File: src/rtl/corrector_pkg.sv
// Shared definitions for the corrector datapath: default symbol width and
// width helpers for the packer and its word FIFO.
package corrector_pkg;

  localparam int M_WIDTH_DEF = 3;

  function automatic int clog2(input int value);
    int r;
    r = 0;
    for (int i = 0; i < 31; i++) begin
      if ((1 << i) < value) r = i + 1;
    end
    return r;
  endfunction

  function automatic int word_width(input int m_width, input int syms_per_word);
    return m_width * syms_per_word;
  endfunction

  function automatic int syms_width(input int syms_per_word);
    return clog2(syms_per_word + 1);
  endfunction

  function automatic int level_width(input int depth);
    return clog2(depth + 1);
  endfunction

endpackage

File: src/rtl/corrector_packer_if.sv
// Symbol input, word output handshake and status bundle of corrector_packer.
// master = upstream/consumer side, slave = the packer.
interface corrector_packer_if #(
  parameter int M_WIDTH       = corrector_pkg::M_WIDTH_DEF,
  parameter int SYMS_PER_WORD = 8,
  parameter int FIFO_DEPTH    = 4
);
  import corrector_pkg::*;

  localparam int W  = word_width(M_WIDTH, SYMS_PER_WORD);
  localparam int SW = syms_width(SYMS_PER_WORD);
  localparam int LW = level_width(FIFO_DEPTH);

  logic [M_WIDTH-1:0] sym_in;
  logic               sym_valid;
  logic               flush;
  logic [W-1:0]       word_out;
  logic [SW-1:0]      word_syms;
  logic               word_valid;
  logic               word_ready;
  logic [LW-1:0]      fifo_level;
  logic               overflow;
  logic               clear_overflow;

  modport master (
    output sym_in, sym_valid, flush, word_ready, clear_overflow,
    input  word_out, word_syms, word_valid, fifo_level, overflow
  );

  modport slave (
    input  sym_in, sym_valid, flush, word_ready, clear_overflow,
    output word_out, word_syms, word_valid, fifo_level, overflow
  );

endinterface

File: src/rtl/corrector_packer_fifo.sv
// Synchronous word FIFO: push accepted when not full or when popping in the
// same cycle; head output reads as zero while empty.
module packer_fifo
  import corrector_pkg::*;
#(
  parameter int DW    = 28,
  parameter int DEPTH = 4
) (
  input  logic                       clk,
  input  logic                       rst_n,
  input  logic                       i_push,
  input  logic                       i_pop,
  input  logic [DW-1:0]              i_data,
  output logic [DW-1:0]              o_data,
  output logic                       o_full,
  output logic                       o_empty,
  output logic [level_width(DEPTH)-1:0] o_level
);

  localparam int AW = clog2(DEPTH);
  localparam int LW = level_width(DEPTH);

  logic [DW-1:0] r_mem [DEPTH];
  logic [AW-1:0] r_wr;
  logic [AW-1:0] r_rd;
  logic [LW-1:0] r_level;
  logic          w_do_pop;
  logic          w_do_push;

  assign o_full    = (r_level == LW'(DEPTH));
  assign o_empty   = (r_level == '0);
  assign w_do_pop  = i_pop && !o_empty;
  assign w_do_push = i_push && (!o_full || w_do_pop);
  assign o_level   = r_level;
  assign o_data    = o_empty ? '0 : r_mem[r_rd];

  always_ff @(posedge clk or negedge rst_n) begin
    if (!rst_n) begin
      r_wr    <= '0;
      r_rd    <= '0;
      r_level <= '0;
    end else begin
      if (w_do_push) r_wr <= r_wr + AW'(1);
      if (w_do_pop)  r_rd <= r_rd + AW'(1);
      case ({w_do_push, w_do_pop})
        2'b10:   r_level <= r_level + LW'(1);
        2'b01:   r_level <= r_level - LW'(1);
        default: r_level <= r_level;
      endcase
    end
  end

  // Storage needs no reset: the head is masked to zero whenever empty.
  always_ff @(posedge clk) begin
    if (w_do_push) r_mem[r_wr] <= i_data;
  end

endmodule

File: src/rtl/corrector_packer.sv
// Packs corrected symbols into words (slot 0 in the LSBs), supports flushing a
// partial word, and queues words for a valid/ready consumer.
module corrector_packer
  import corrector_pkg::*;
#(
  parameter int M_WIDTH       = M_WIDTH_DEF,
  parameter int SYMS_PER_WORD = 8,
  parameter int FIFO_DEPTH    = 4
) (
  input  logic               clk,
  input  logic               rst_n,
  corrector_packer_if.slave  bus
);

  localparam int W  = word_width(M_WIDTH, SYMS_PER_WORD);
  localparam int SW = syms_width(SYMS_PER_WORD);
  localparam int LW = level_width(FIFO_DEPTH);

  logic [SW-1:0]   r_slot;
  logic [W-1:0]    r_pack;
  logic            r_overflow;

  logic [W-1:0]    w_pack_ins;
  logic [SW-1:0]   w_cnt;
  logic            w_complete;
  logic            w_push;
  logic            w_pop;
  logic            w_drop;
  logic            w_full;
  logic            w_empty;
  logic [SW+W-1:0] w_head;
  logic [LW-1:0]   w_level;

  // The incoming symbol is merged before the flush decision, so a flush that
  // coincides with the completing symbol yields exactly one full word.
  always_comb begin
    w_pack_ins = r_pack;
    if (bus.sym_valid) w_pack_ins[M_WIDTH*int'(r_slot) +: M_WIDTH] = bus.sym_in;
  end

  assign w_cnt      = r_slot + SW'(bus.sym_valid);
  assign w_complete = bus.sym_valid && (r_slot == SW'(SYMS_PER_WORD - 1));
  assign w_push     = w_complete || (bus.flush && (w_cnt != '0));
  assign w_pop      = !w_empty && bus.word_ready;
  assign w_drop     = w_push && w_full && !w_pop;

  always_ff @(posedge clk or negedge rst_n) begin
    if (!rst_n) begin
      r_slot     <= '0;
      r_pack     <= '0;
      r_overflow <= 1'b0;
    end else begin
      // Packing restarts after every push attempt, including a dropped one.
      if (w_push) begin
        r_slot <= '0;
        r_pack <= '0;
      end else begin
        r_slot <= w_cnt;
        r_pack <= w_pack_ins;
      end
      if (w_drop)
        r_overflow <= 1'b1;
      else if (bus.clear_overflow)
        r_overflow <= 1'b0;
    end
  end

  packer_fifo #(
    .DW    (SW + W),
    .DEPTH (FIFO_DEPTH)
  ) u_fifo (
    .clk     (clk),
    .rst_n   (rst_n),
    .i_push  (w_push),
    .i_pop   (w_pop),
    .i_data  ({w_cnt, w_pack_ins}),
    .o_data  (w_head),
    .o_full  (w_full),
    .o_empty (w_empty),
    .o_level (w_level)
  );

  assign bus.word_out   = w_head[W-1:0];
  assign bus.word_syms  = w_head[W +: SW];
  assign bus.word_valid = !w_empty;
  assign bus.fifo_level = w_level;
  assign bus.overflow   = r_overflow;

endmodule

File: src/flat_wrapper.sv
// flat-port wrapper written by rule: the top's interface ports become plain ports
module corrector_packer_flat import corrector_pkg::*;
#(
  parameter int M_WIDTH       = M_WIDTH_DEF,
  parameter int SYMS_PER_WORD = 8,
  parameter int FIFO_DEPTH    = 4
)
  (clk, rst_n, bus_sym_in, bus_sym_valid, bus_flush, bus_word_ready, bus_clear_overflow, bus_word_out, bus_word_syms, bus_word_valid, bus_fifo_level, bus_overflow);
  corrector_packer_if #(.M_WIDTH(M_WIDTH), .SYMS_PER_WORD(SYMS_PER_WORD), .FIFO_DEPTH(FIFO_DEPTH)) bus_i ();
  input  logic clk;
  input  logic rst_n;
  input wire logic [$bits(bus_i.sym_in)-1:0] bus_sym_in;
  input wire logic [$bits(bus_i.sym_valid)-1:0] bus_sym_valid;
  input wire logic [$bits(bus_i.flush)-1:0] bus_flush;
  input wire logic [$bits(bus_i.word_ready)-1:0] bus_word_ready;
  input wire logic [$bits(bus_i.clear_overflow)-1:0] bus_clear_overflow;
  output wire logic [$bits(bus_i.word_out)-1:0] bus_word_out;
  output wire logic [$bits(bus_i.word_syms)-1:0] bus_word_syms;
  output wire logic [$bits(bus_i.word_valid)-1:0] bus_word_valid;
  output wire logic [$bits(bus_i.fifo_level)-1:0] bus_fifo_level;
  output wire logic [$bits(bus_i.overflow)-1:0] bus_overflow;
  assign bus_i.sym_in = bus_sym_in;
  assign bus_i.sym_valid = bus_sym_valid;
  assign bus_i.flush = bus_flush;
  assign bus_i.word_ready = bus_word_ready;
  assign bus_i.clear_overflow = bus_clear_overflow;
  assign bus_word_out = bus_i.word_out;
  assign bus_word_syms = bus_i.word_syms;
  assign bus_word_valid = bus_i.word_valid;
  assign bus_fifo_level = bus_i.fifo_level;
  assign bus_overflow = bus_i.overflow;
  corrector_packer #(.M_WIDTH(M_WIDTH), .SYMS_PER_WORD(SYMS_PER_WORD), .FIFO_DEPTH(FIFO_DEPTH)) u_core (.clk(clk), .rst_n(rst_n), .bus(bus_i));
endmodule
File: config.mk
export PLATFORM = ihp-sg13g2
export DESIGN_NAME = corrector_packer_flat
export DESIGN_NICKNAME = d
export VERILOG_FILES = /design/src/rtl/corrector_pkg.sv /design/src/rtl/corrector_packer_if.sv /design/src/rtl/corrector_packer_fifo.sv /design/src/rtl/corrector_packer.sv /design/src/flat_wrapper.sv
export SDC_FILE = /design/constraint.sdc
export NUM_CORES = 1
export LEC_CHECK = 0
export BUFFER_PORTS_ARGS = -buffer_cell sg13g2_buf_2
export CAP_MARGIN = 10
export CELL_PAD_IN_SITES_DETAIL_PLACEMENT = 1
export CELL_PAD_IN_SITES_GLOBAL_PLACEMENT = 2
export CORE_MARGIN = 18
export CORE_UTILIZATION = 29
export DETAILED_ROUTE_END_ITERATION = 16
export PLACE_DENSITY_LB_ADDON = 0.1
export SYNTH_ARGS = -nofsm -noshare
export SYNTH_HDL_FRONTEND = slang
export SYNTH_SLANG_ARGS = --single-unit
File: constraint.sdc
create_clock -name clk -period 1.5 [get_ports clk]
set_input_delay 0.15 -clock clk [delete_from_list [all_inputs] [get_ports clk]]
set_output_delay 0.15 -clock clk [all_outputs]
set_load 0.05 [all_outputs]
==> results of run 1 <==
## report_power, final
group,internal [mW],switching [mW]
Sequential,6.17,0.237
Combinational,1.83,1.46
Clock,3.18,1.42
Total,11.2,3.11
## synth_stat cells
master / count / share of area (%)
buf_16: 1 / 0.36
inv_2: 1 / 0.057
and4_1: 1 / 0.11
a21oi_2: 1 / 0.11
a21oi_1: 1 / 0.072
dfrbpq_1: 148 / 57
nor4_2: 1 / 0.17
nand3_1: 5 / 0.36
nor2_1: 10 / 0.57
mux4_1: 28 / 8.4
nor2b_1: 34 / 2.4
nand2b_1: 2 / 0.14
xor2_1: 2 / 0.23
inv_1: 8 / 0.34
and4_2: 1 / 0.13
mux2_1: 121 / 17
a22oi_1: 3 / 0.26
nand3b_1: 1 / 0.10
nor3_1: 4 / 0.29
buf_8: 16 / 3.0
buf_2: 6 / 0.43
nand4_1: 8 / 0.69
buf_4: 8 / 0.92
nand2_1: 24 / 1.4
tiehi: 1 / 0.057
buf_1: 9 / 0.52
xnor2_1: 7 / 0.80
and2_1: 29 / 2.1
o21ai_1: 20 / 1.4
## critical path, stage by stage (launching register included)
cell and delay (ns):
dfrbpq_1 0.26, nor4_2 0.09, o21ai_1 0.25, nand4_1 0.23, buf_1 0.12, buf_1 0.09, buf_4 0.12, mux2_1 0.15
## routing by layer
layer,global-route usage [%],up-vias,wire [um]
Metal1,-,2269,-
Metal2,13.1,1955,12800
Metal3,8.98,25,10800
Metal4,0.0144,0,177
Metal5,0,-,0
## stage by stage
| step | hold WS [ns] | area (um2) | power, mW | std cells |
|---|---|---|---|---|
| floorplan | 0.206 | 13500 | 8.85 | 612 |
| global placement | 0.272 | 13800 | 9.60 | 669 |
| detailed placement | 0.278 | 13800 | 9.62 | 669 |
| CTS | 0.129 | 15500 | 14.3 | 734 |
| global route | 0.149 | 15700 | 14.9 | 740 |
| finish | 0.149 | 15700 | 14.3 | 740 |
## worst max-delay path by stage
stage                                         from                    endpoint  slack [ns]  depth (start not counted)
after CTS                 u_core.u_fifo.o_level[2]             bus_word_out[7]      0.0003                          5
after floorplan           u_core.u_fifo.o_level[2]            bus_word_out[18]        0.20                          5
after global placement            u_core.r_slot[0]  u_core.u_fifo.r_mem[1][22]        0.11                          6
after global routing              u_core.r_slot[0]   u_core.u_fifo.r_mem[0][8]       -0.04                          7
after detailed placement          u_core.r_slot[0]  u_core.u_fifo.r_mem[1][20]        0.07                          6
final                             u_core.r_slot[0]   u_core.u_fifo.r_mem[1][2]        0.06                          7
## cells by family (layout without fill, tap and decap cells)
| kind of cell | count (synthesis) | in the layout |
|---|---|---|
| compound gates | 25 | 25 |
| xor+xnor | 9 | 9 |
| buf+inv | 49 | 177 |
| flops | 148 | 148 |
| mux | 149 | 149 |
| other cells | 1 | 112 |
| simple gates | 120 | 120 |
## state kept, by name (all words and copies together) (netlist names)
register               flops
u_core.bus.overflow        1
u_core.r_pack             24
u_core.r_slot              4
u_core.u_fifo.o_level      3
u_core.u_fifo.r_mem      112
u_core.u_fifo.r_rd         2
u_core.u_fifo.r_wr         2
## cell type report
type | instances | area (um2)
clock buffer | 49 | 1500
clock inverter | 12 | 65.3
fill | 2858 | 27700
inverter | 9 | 50.8
multi-input combinational | 303 | 4710
sequential | 148 | 7260
tie | 112 | 813
timing repair buffer | 107 | 1250
## timing repair
action	4_1_cts	5_1_grt
hold buffers	4	0
setup buffers	0	6
endpoints found under the hold margin	11	0
setup endpoints to repair	28	68
pin swaps	0	4
gates resized for setup	13	17
==> impl_results.md, run 1 <==
- Status: finished, violations left
- Failing checks: fanout limit
- RR Endpoint: u_core.u_fifo.r_mem[1][2]
- # port buffers: 41
- Compound-gate portion of the synthesized area: 1.88%
- Finished Core Util: 36.1%
- Sequential area share after synthesis: 57.2%
- Distinct cells, synth: 29
- Remaining DRCs: 0
- Cell area after synthesis: 12700 um2
- Hold crit path type: in -> reg
- Hold EP: u_core.r_slot[0]
- Placer congestion estimate: 0.464
- Final Skew: 0.00457 ns
- Slew margin rel.: 86.9%
- Unrepaired setup endpoints after global routing: true
- Vias in the first global route: 4901
- Final WS setup: 0.0633 ns
- Final Hold Fails: 0
- DRT Pass-1 Iters: 4
- LEAKAGE: 1790 nW
- Number of CTS-inserted buffers: 49
- Die Footprint: 60000 um2
- WL final: 23800 um
- Worst hold start: bus_sym_valid
- Std cell rows: 55
- I/O pin total: 42
- ANT nets after route: 0
- Crit end category: flop
- Worst skew pair latency: 0.37 ns
- Die Y: 245 um
- PD cells: 913 nW/um2
- First-pass GRT wire length: 36600 um
- CP max FO: 8
- Largest family of logic cells by synthesized area: multiplexers
- Period utilisation layout: 95.8%
- GRT overflow: 0
- Detail-routed via count per cell: 5.74
- Most common library cell in the layout ignoring fill and taps: dfrbpq_1
- Worst EP required: 1.75 ns
- Maxcap violations: 0
- Fmax: 696 MHz
- Final setup vio count: 0
- Starting Density: 29.3%
- Htree depth: 5
- Maximum VDD drop: 0.0247 V
- Worst-Margin Slew: 0.328 ns
- R2R depth: 7
- TAP cells: 0
- Number of diodes: 0
- Layout area overhead: 23.6%
- DP Worst Slack: 0.0709 ns
- Clock-pin slew on the worst setup and hold paths: 0.03 ns
- Synth warn: 1
- Post-synthesis xor/xnor area fraction: 1.03%
- Wire per inst: 32.2 um
- Reg2reg setup slack: 0.06 ns
- Most frequent cells in the layout: dfrbpq_1 (145), mux2_1 (121), tiehi (112), buf_8 (48), buf_2 (48)
- Layout Nets: 739
- Core Region: 43300 um2
- Largest net degree at the start of global routing: 17
- Critical path type: reg -> reg
- DIE WIDTH: 245 um
- Initial antenna violation count: 0
- Post-layout minimum cycle time: 1.44 ns
- Multiplexer area fraction after synthesis: 25.8%
- Setup Total Neg Slack: 0 ns
- Count of pins over their slew limit: 0
- Max-fanout violation count: 1
- Vias: 4249
- Reg2reg start: u_core.r_slot[0]
- Overall routing resource usage: 5.41%
- Type of origin of the critical path: flop
- Worst Path Arrival: 1.68 ns
- Syn Inst Count: 501
- Clock sinks: 148
- Share of layout cells above drive strength 1: 18.4%
- CTS tree: done
- CTS Buffer Depth: 3
- CTS Root Cell: buf_8
- Simple-Gate Fraction of Synth Area: 8.45%
- Syn Area/Cell: 25.3 um2
- Post-detail-place hpwl: 17000 um
- Seq cells post-synth: 148
- WHS Path Cells: 3
- Initial DRC Count: 148
Power figures use the tool's default switching activity.
==> inputs of run 2 (changes only) <==
--- a/config.mk
+++ b/config.mk
@@ -9,10 +9,11 @@
 export CAP_MARGIN = 10
 export CELL_PAD_IN_SITES_DETAIL_PLACEMENT = 1
 export CELL_PAD_IN_SITES_GLOBAL_PLACEMENT = 2
-export CORE_MARGIN = 18
+export CORE_MARGIN = 20
 export CORE_UTILIZATION = 29
 export DETAILED_ROUTE_END_ITERATION = 16
 export PLACE_DENSITY_LB_ADDON = 0.1
+export SLEW_MARGIN = 0
 export SYNTH_ARGS = -nofsm -noshare
 export SYNTH_HDL_FRONTEND = slang
 export SYNTH_SLANG_ARGS = --single-unit
==> run 2 against run 1 <==
- the flow still finishes with violations (fanout limit)
- sequential share of layout area fell by 0.32 points
- clock skew rose by 0.0011 ns
- register-to-register slack improved by 0.02 ns
- critical path depth decreased by 1
- clock power barely moved
- hold slack worse by 0.10 ns
- power grew 0.68%
- critical path type unchanged
- critical endpoint is now u_core.u_fifo.r_mem[0][7]
- largest cell class unchanged
==> impl_results.md, run 2 (same netlist as run 1, synthesis figures left out) <==
- GRT overflow: 0
- DP Cell Count: 672
- Number of diodes: 0
- Post-detail-place hpwl: 17600 um
- DRT Pass-1 Iters: 4
- TAP cells: 0
- Die Y: 249 um
- Max-fanout violation count: 1
- Most common library cell in the layout ignoring fill and taps: dfrbpq_1
- Reg2reg setup slack: 0.08 ns
- CP max FO: 8
- Failing checks: fanout limit
- Clock sinks: 148
- Number of CTS-inserted buffers: 49
- Worst-Margin Slew: 0.321 ns
- ANT nets after route: 0
- R2R depth: 6
- WL final: 23800 um
- PD cells: 913 nW/um2
- CTS Root Cell: buf_8
- First-pass GRT wire length: 37200 um
- Post-layout minimum cycle time: 1.42 ns
- DIE WIDTH: 249 um
- Cell Chain, Critical Path: nor4_2 > o21ai_1 > nand4_1 > buf_4 > buf_2 > mux2_1
- Layout Nets: 737
- Most frequent cells in the layout: dfrbpq_1 (143), mux2_1 (121), tiehi (112), buf_8 (53), buf_2 (42)
- CTS Buffer Depth: 3
- I/O pin total: 42
- Final setup vio count: 0
- Final instance area: 15800 um2
- Htree depth: 5
- Type of origin of the critical path: flop
- Slowest cell on crit path: o21ai_1
- Final Skew: 0.00566 ns
- Initial DRC Count: 99
- Core Region: 42600 um2
- Post-placement cell area: 13800 um2
- Status: finished, violations left
- RR Endpoint: u_core.u_fifo.r_mem[0][7]
- # port buffers: 41
- Maximum VDD drop: 0.00763 V
- Regs by FF count: u_core.u_fifo.r_mem x112, u_core.r_pack x24, u_core.r_slot x4
- Critical Path Start: u_core.r_slot[0]
- Worst EP required: 1.75 ns
- Worst skew pair latency: 0.37 ns
- Share of layout cells above drive strength 1: 19.5%
- CTS tree: done
- Overall routing resource usage: 5.39%
- Crit end category: flop
- LEAKAGE: 1740 nW
- Wire per inst: 32.3 um
- Layout Cells excl Fill: 738
- Max reg flops: 112
- Remaining DRCs: 0
- Biggest register: u_core.u_fifo.r_mem
- Reg2reg start: u_core.r_slot[0]
- Vias in the first global route: 4950
- Final Hold Fails: 0
- Count of pins over their slew limit: 0
- Clock-pin slew on the worst setup and hold paths: 0.03 ns
- Fmax: 706 MHz
- Crit-path max cell delay: 0.28 ns
- Hold crit path type: in -> async
- Setup Total Neg Slack: 0 ns
- Period utilisation layout: 94.4%
- Placer congestion estimate: 0.477
- Critical path type: reg -> reg
- Layout area overhead: 24.5%
- Initial antenna violation count: 0
- Detail-routed via count per cell: 5.69
- Vias: 4199
- Die Footprint: 62000 um2
- Starting Density: 29.7%
- Finished Core Util: 37.0%
- Largest net degree at the start of global routing: 17
- Slew margin rel.: 87.2%
- Std cell rows: 54
- Worst Path Arrival: 1.67 ns
- Maxcap violations: 0
[run 2: changes by cell type in the layout (fill, tap and decap cells not counted), sizes merged]
cell / before / now
dlygate4sd3: 4 / 3
buf: 152 / 151
[run 2: critical path, delay by kind of cell, from the launching register on]
kind / cells / cell delay, ns
muxes: 1 / 0.15
and+or+nand+nor: 2 / 0.32
DFF: 1 / 0.23
AOI/OAI and AO/OA: 1 / 0.28
buffers and inverters: 2 / 0.30
[run 2: power by group]
part | switching, mW | internal, mW | total (mW)
clock | 1.40 | 3.18 | 4.59
combinational | 1.44 | 1.93 | 3.36
sequential | 0.279 | 6.17 | 6.45
[run 2: worst max path at each step]
stage | cells after the start | end
final | 6 | u_core.u_fifo.r_mem[0][7]
after global routing | 4 | bus_word_out[1]
after CTS | 5 | bus_word_out[23]
after detailed placement | 7 | u_core.u_fifo.r_mem[0][25]
after global placement | 6 | u_core.u_fifo.r_mem[3][11]
after floorplan | 5 | bus_word_out[18]
[run 2: stage by stage]
step	hold WS, ns	setup WS, ns	total power [mW]
2_1_floorplan	0.206	0.198	8.85
4_1_cts	0.0448	-0.0207	14.4
3_3_place_gp	0.276	0.0810	9.62
5_1_grt	0.0478	-0.00109	15.0
6_report	0.0484	0.0833	14.4
3_5_place_dp	0.279	0.0657	9.65
[run 2: per-layer routing]
layer   up-vias  global-route usage [%]  routed length [um]
Metal1     2267                       -                   -
Metal2     1919                    13.2               13000
Metal3       13                    8.84               10800
Metal4        0                       0                  74
Metal5        -                       0                   0
[run 2: area by class of cell]
type	count	area, um2
fill	2766	26800
sequential	148	7260
multi-input combinational	303	4730
clock buffer	49	1500
timing repair buffer	105	1350
tie	112	813
clock inverter	12	65.3
inverter	9	50.8
[run 2: timing repair]
item | in CTS | in global routing
hold endpoints to repair | 6 | 0
pin swaps | 0 | 4
gates resized for setup | 14 | 34
setup buffers | 0 | 2
endpoints found under the setup margin | 24 | 68
hold buffers | 3 | 0
==> inputs of run 3 (changes only) <==
==> constraint.sdc (replaced) <==
create_clock -name clk -period 1.5 [get_ports clk]
set_input_delay 0.15 -clock clk [delete_from_list [all_inputs] [get_ports clk]]
set_output_delay 0.15 -clock clk [all_outputs]
set_load 0.005 [all_outputs]
==> run 3 against run 2 <==
- the flow still finishes with violations (fanout limit)
- count of clock-buffer cells in the layout unchanged
- clock skew down 0.0014 ns
- combinational power down 18%
- fmax down 0.66%
- sequential power about the same
- flip-flop and latch count unchanged
- highest routed layer unchanged
==> impl_results.md, run 3 (same netlist as run 1, synthesis figures left out) <==
- Core Region: 42600 um2
- Unrepaired setup endpoints after global routing: false
- Die Footprint: 62000 um2
- Cell Chain, Critical Path: and4_1 > a22oi_1 > buf_2 > nand4_1 > buf_4 > buf_2 > mux2_1
- Post-detail-place hpwl: 17400 um
- LEAKAGE: 1750 nW
- Most frequent cells in the layout: dfrbpq_1 (147), mux2_1 (121), tiehi (112), buf_2 (57), buf_8 (39)
- Reg2reg setup slack: 0.07 ns
- Final instance area: 15400 um2
- Largest net degree at the start of global routing: 17
- ANT nets after route: 0
- Final Hold Fails: 0
- Failing checks: fanout limit
- Final setup vio count: 0
- Max-fanout violation count: 1
- DIE WIDTH: 249 um
- I/O pin total: 42
- Vias in the first global route: 4847
- Count of pins over their slew limit: 0
- Clock sinks: 148
- Worst Path Arrival: 1.67 ns
- Maxcap violations: 0
- # port buffers: 41
- GRT overflow: 0
- Post-placement cell area: 13700 um2
- Final WS setup: 0.0739 ns
- Remaining DRCs: 0
- Post-layout minimum cycle time: 1.43 ns
- DRT Pass-1 Iters: 4
- TAP cells: 0
- Placer congestion estimate: 0.477
- Maximum VDD drop: 0.00813 V
- Biggest register: u_core.u_fifo.r_mem
- Wire per inst: 32.5 um
- Setup Total Neg Slack: 0 ns
- First-pass GRT wire length: 36700 um
- Worst-Margin Slew: 0.332 ns
- Clock-pin slew on the worst setup and hold paths: 0.03 ns
- Slew margin rel.: 86.7%
- Critical path type: reg -> reg
- Worst skew pair latency: 0.37 ns
- Most used cell along the critical path: buf_2
- Starting Density: 29.7%
- Regs by FF count: u_core.u_fifo.r_mem x112, u_core.r_pack x24, u_core.r_slot x4
- WL final: 23900 um
- Fmax: 701 MHz
- Worst EP required: 1.75 ns
- CTS Root Cell: buf_8
- Number of CTS-inserted buffers: 49
- CTS tree: done
- DP Worst Slack: 0.0663 ns
- Type of origin of the critical path: flop
- Status: finished, violations left
- Initial antenna violation count: 0
- Htree depth: 5
- Hold crit path type: in -> async
- Layout Nets: 734
- Layout area overhead: 22.0%
- Most common library cell in the layout ignoring fill and taps: dfrbpq_1
- Detail-routed via count per cell: 5.68
- CP max FO: 8
- Max reg flops: 112
- Initial DRC Count: 175
- Period utilisation layout: 95.1%
- Std cell rows: 54
- Crit end category: flop
- CTS Buffer Depth: 3
- Share of layout cells above drive strength 1: 17.7%
- Overall routing resource usage: 5.31%
- Vias: 4172
- Die Y: 249 um
- PD cells: 892 nW/um2
- Crit-path max cell delay: 0.27 ns
- Number of diodes: 0
- Slowest cell on crit path: dfrbpq_1
- Final Skew: 0.00428 ns
run 3: cell count changes in the layout (fill, tap and decap cells not counted), sizes merged:
| cell | change |
|---|---|
| buf | -3 |
run 3: power by group:
group          switching, mW  internal, mW
combinational           1.06          1.70
sequential             0.262          6.16
clock                   1.41          3.18
run 3: repair_timing:
action                                  CTS  global route
pin swaps                                 0             2
resized for setup                         5             8
setup buffers                             0             2
hold endpoints to repair                  6             0
endpoints found under the setup margin   25            99
hold buffers                              3             0
run 3: through the flow:
| stage | instances | total power, mW | hold slack, ns | util [%] |
|---|---|---|---|---|
| after floorplan | 612 | 8.49 | 0.206 | - |
| after global placement | 669 | 9.21 | 0.275 | 32.2 |
| after detailed placement | 669 | 9.22 | 0.277 | 32.2 |
| after CTS | 733 | 13.9 | 0.0325 | 36.1 |
| after global routing | 735 | 14.3 | 0.0405 | 36.2 |
| final | 735 | 13.8 | 0.0440 | 36.2 |
run 3: worst max-delay path: cells and delay by family (launching register included):
family | cells | cell delay [ns]
buf+inv | 3 | 0.46
simple gates | 2 | 0.28
flops | 1 | 0.27
mux | 1 | 0.20
compound gates | 1 | 0.09
run 3: path summary, 6_finish.rpt:
kind | from | endpoint | cells past startpoint
worst max-delay path | u_core.r_slot[0] | u_core.u_fifo.r_mem[0][21] | 7
worst min-delay path | rst_n | u_core.bus.overflow | 1
worst max register to register | u_core.r_slot[0] | u_core.u_fifo.r_mem[0][21] | 7
worst min register to register | u_core.u_fifo.r_mem[2][27] | u_core.u_fifo.r_mem[2][27] | 2
max in group asynchronous | rst_n | u_core.r_pack[11] | 2
min in group clk | bus_sym_in[1] | u_core.r_pack[4] | 3
run 3: metal layers:
metal | up-vias | GRT usage [%] | wire, um
Metal2 | 1884 | 13.1 | 13200
Metal1 | 2268 | - | -
Metal4 | 0 | 0 | 119
Metal3 | 20 | 8.63 | 10500
Metal5 | - | 0 | 0
run 3: final cells by class:
type,instances,area [um2]
Sequential cell,148,7250
Timing Repair Buffer,102,1060
Clock buffer,49,1500
Clock inverter,12,65.3
Fill cell,2814,27200
Multi-Input combinational cell,303,4710
Tie cell,112,813
Inverter,9,50.8
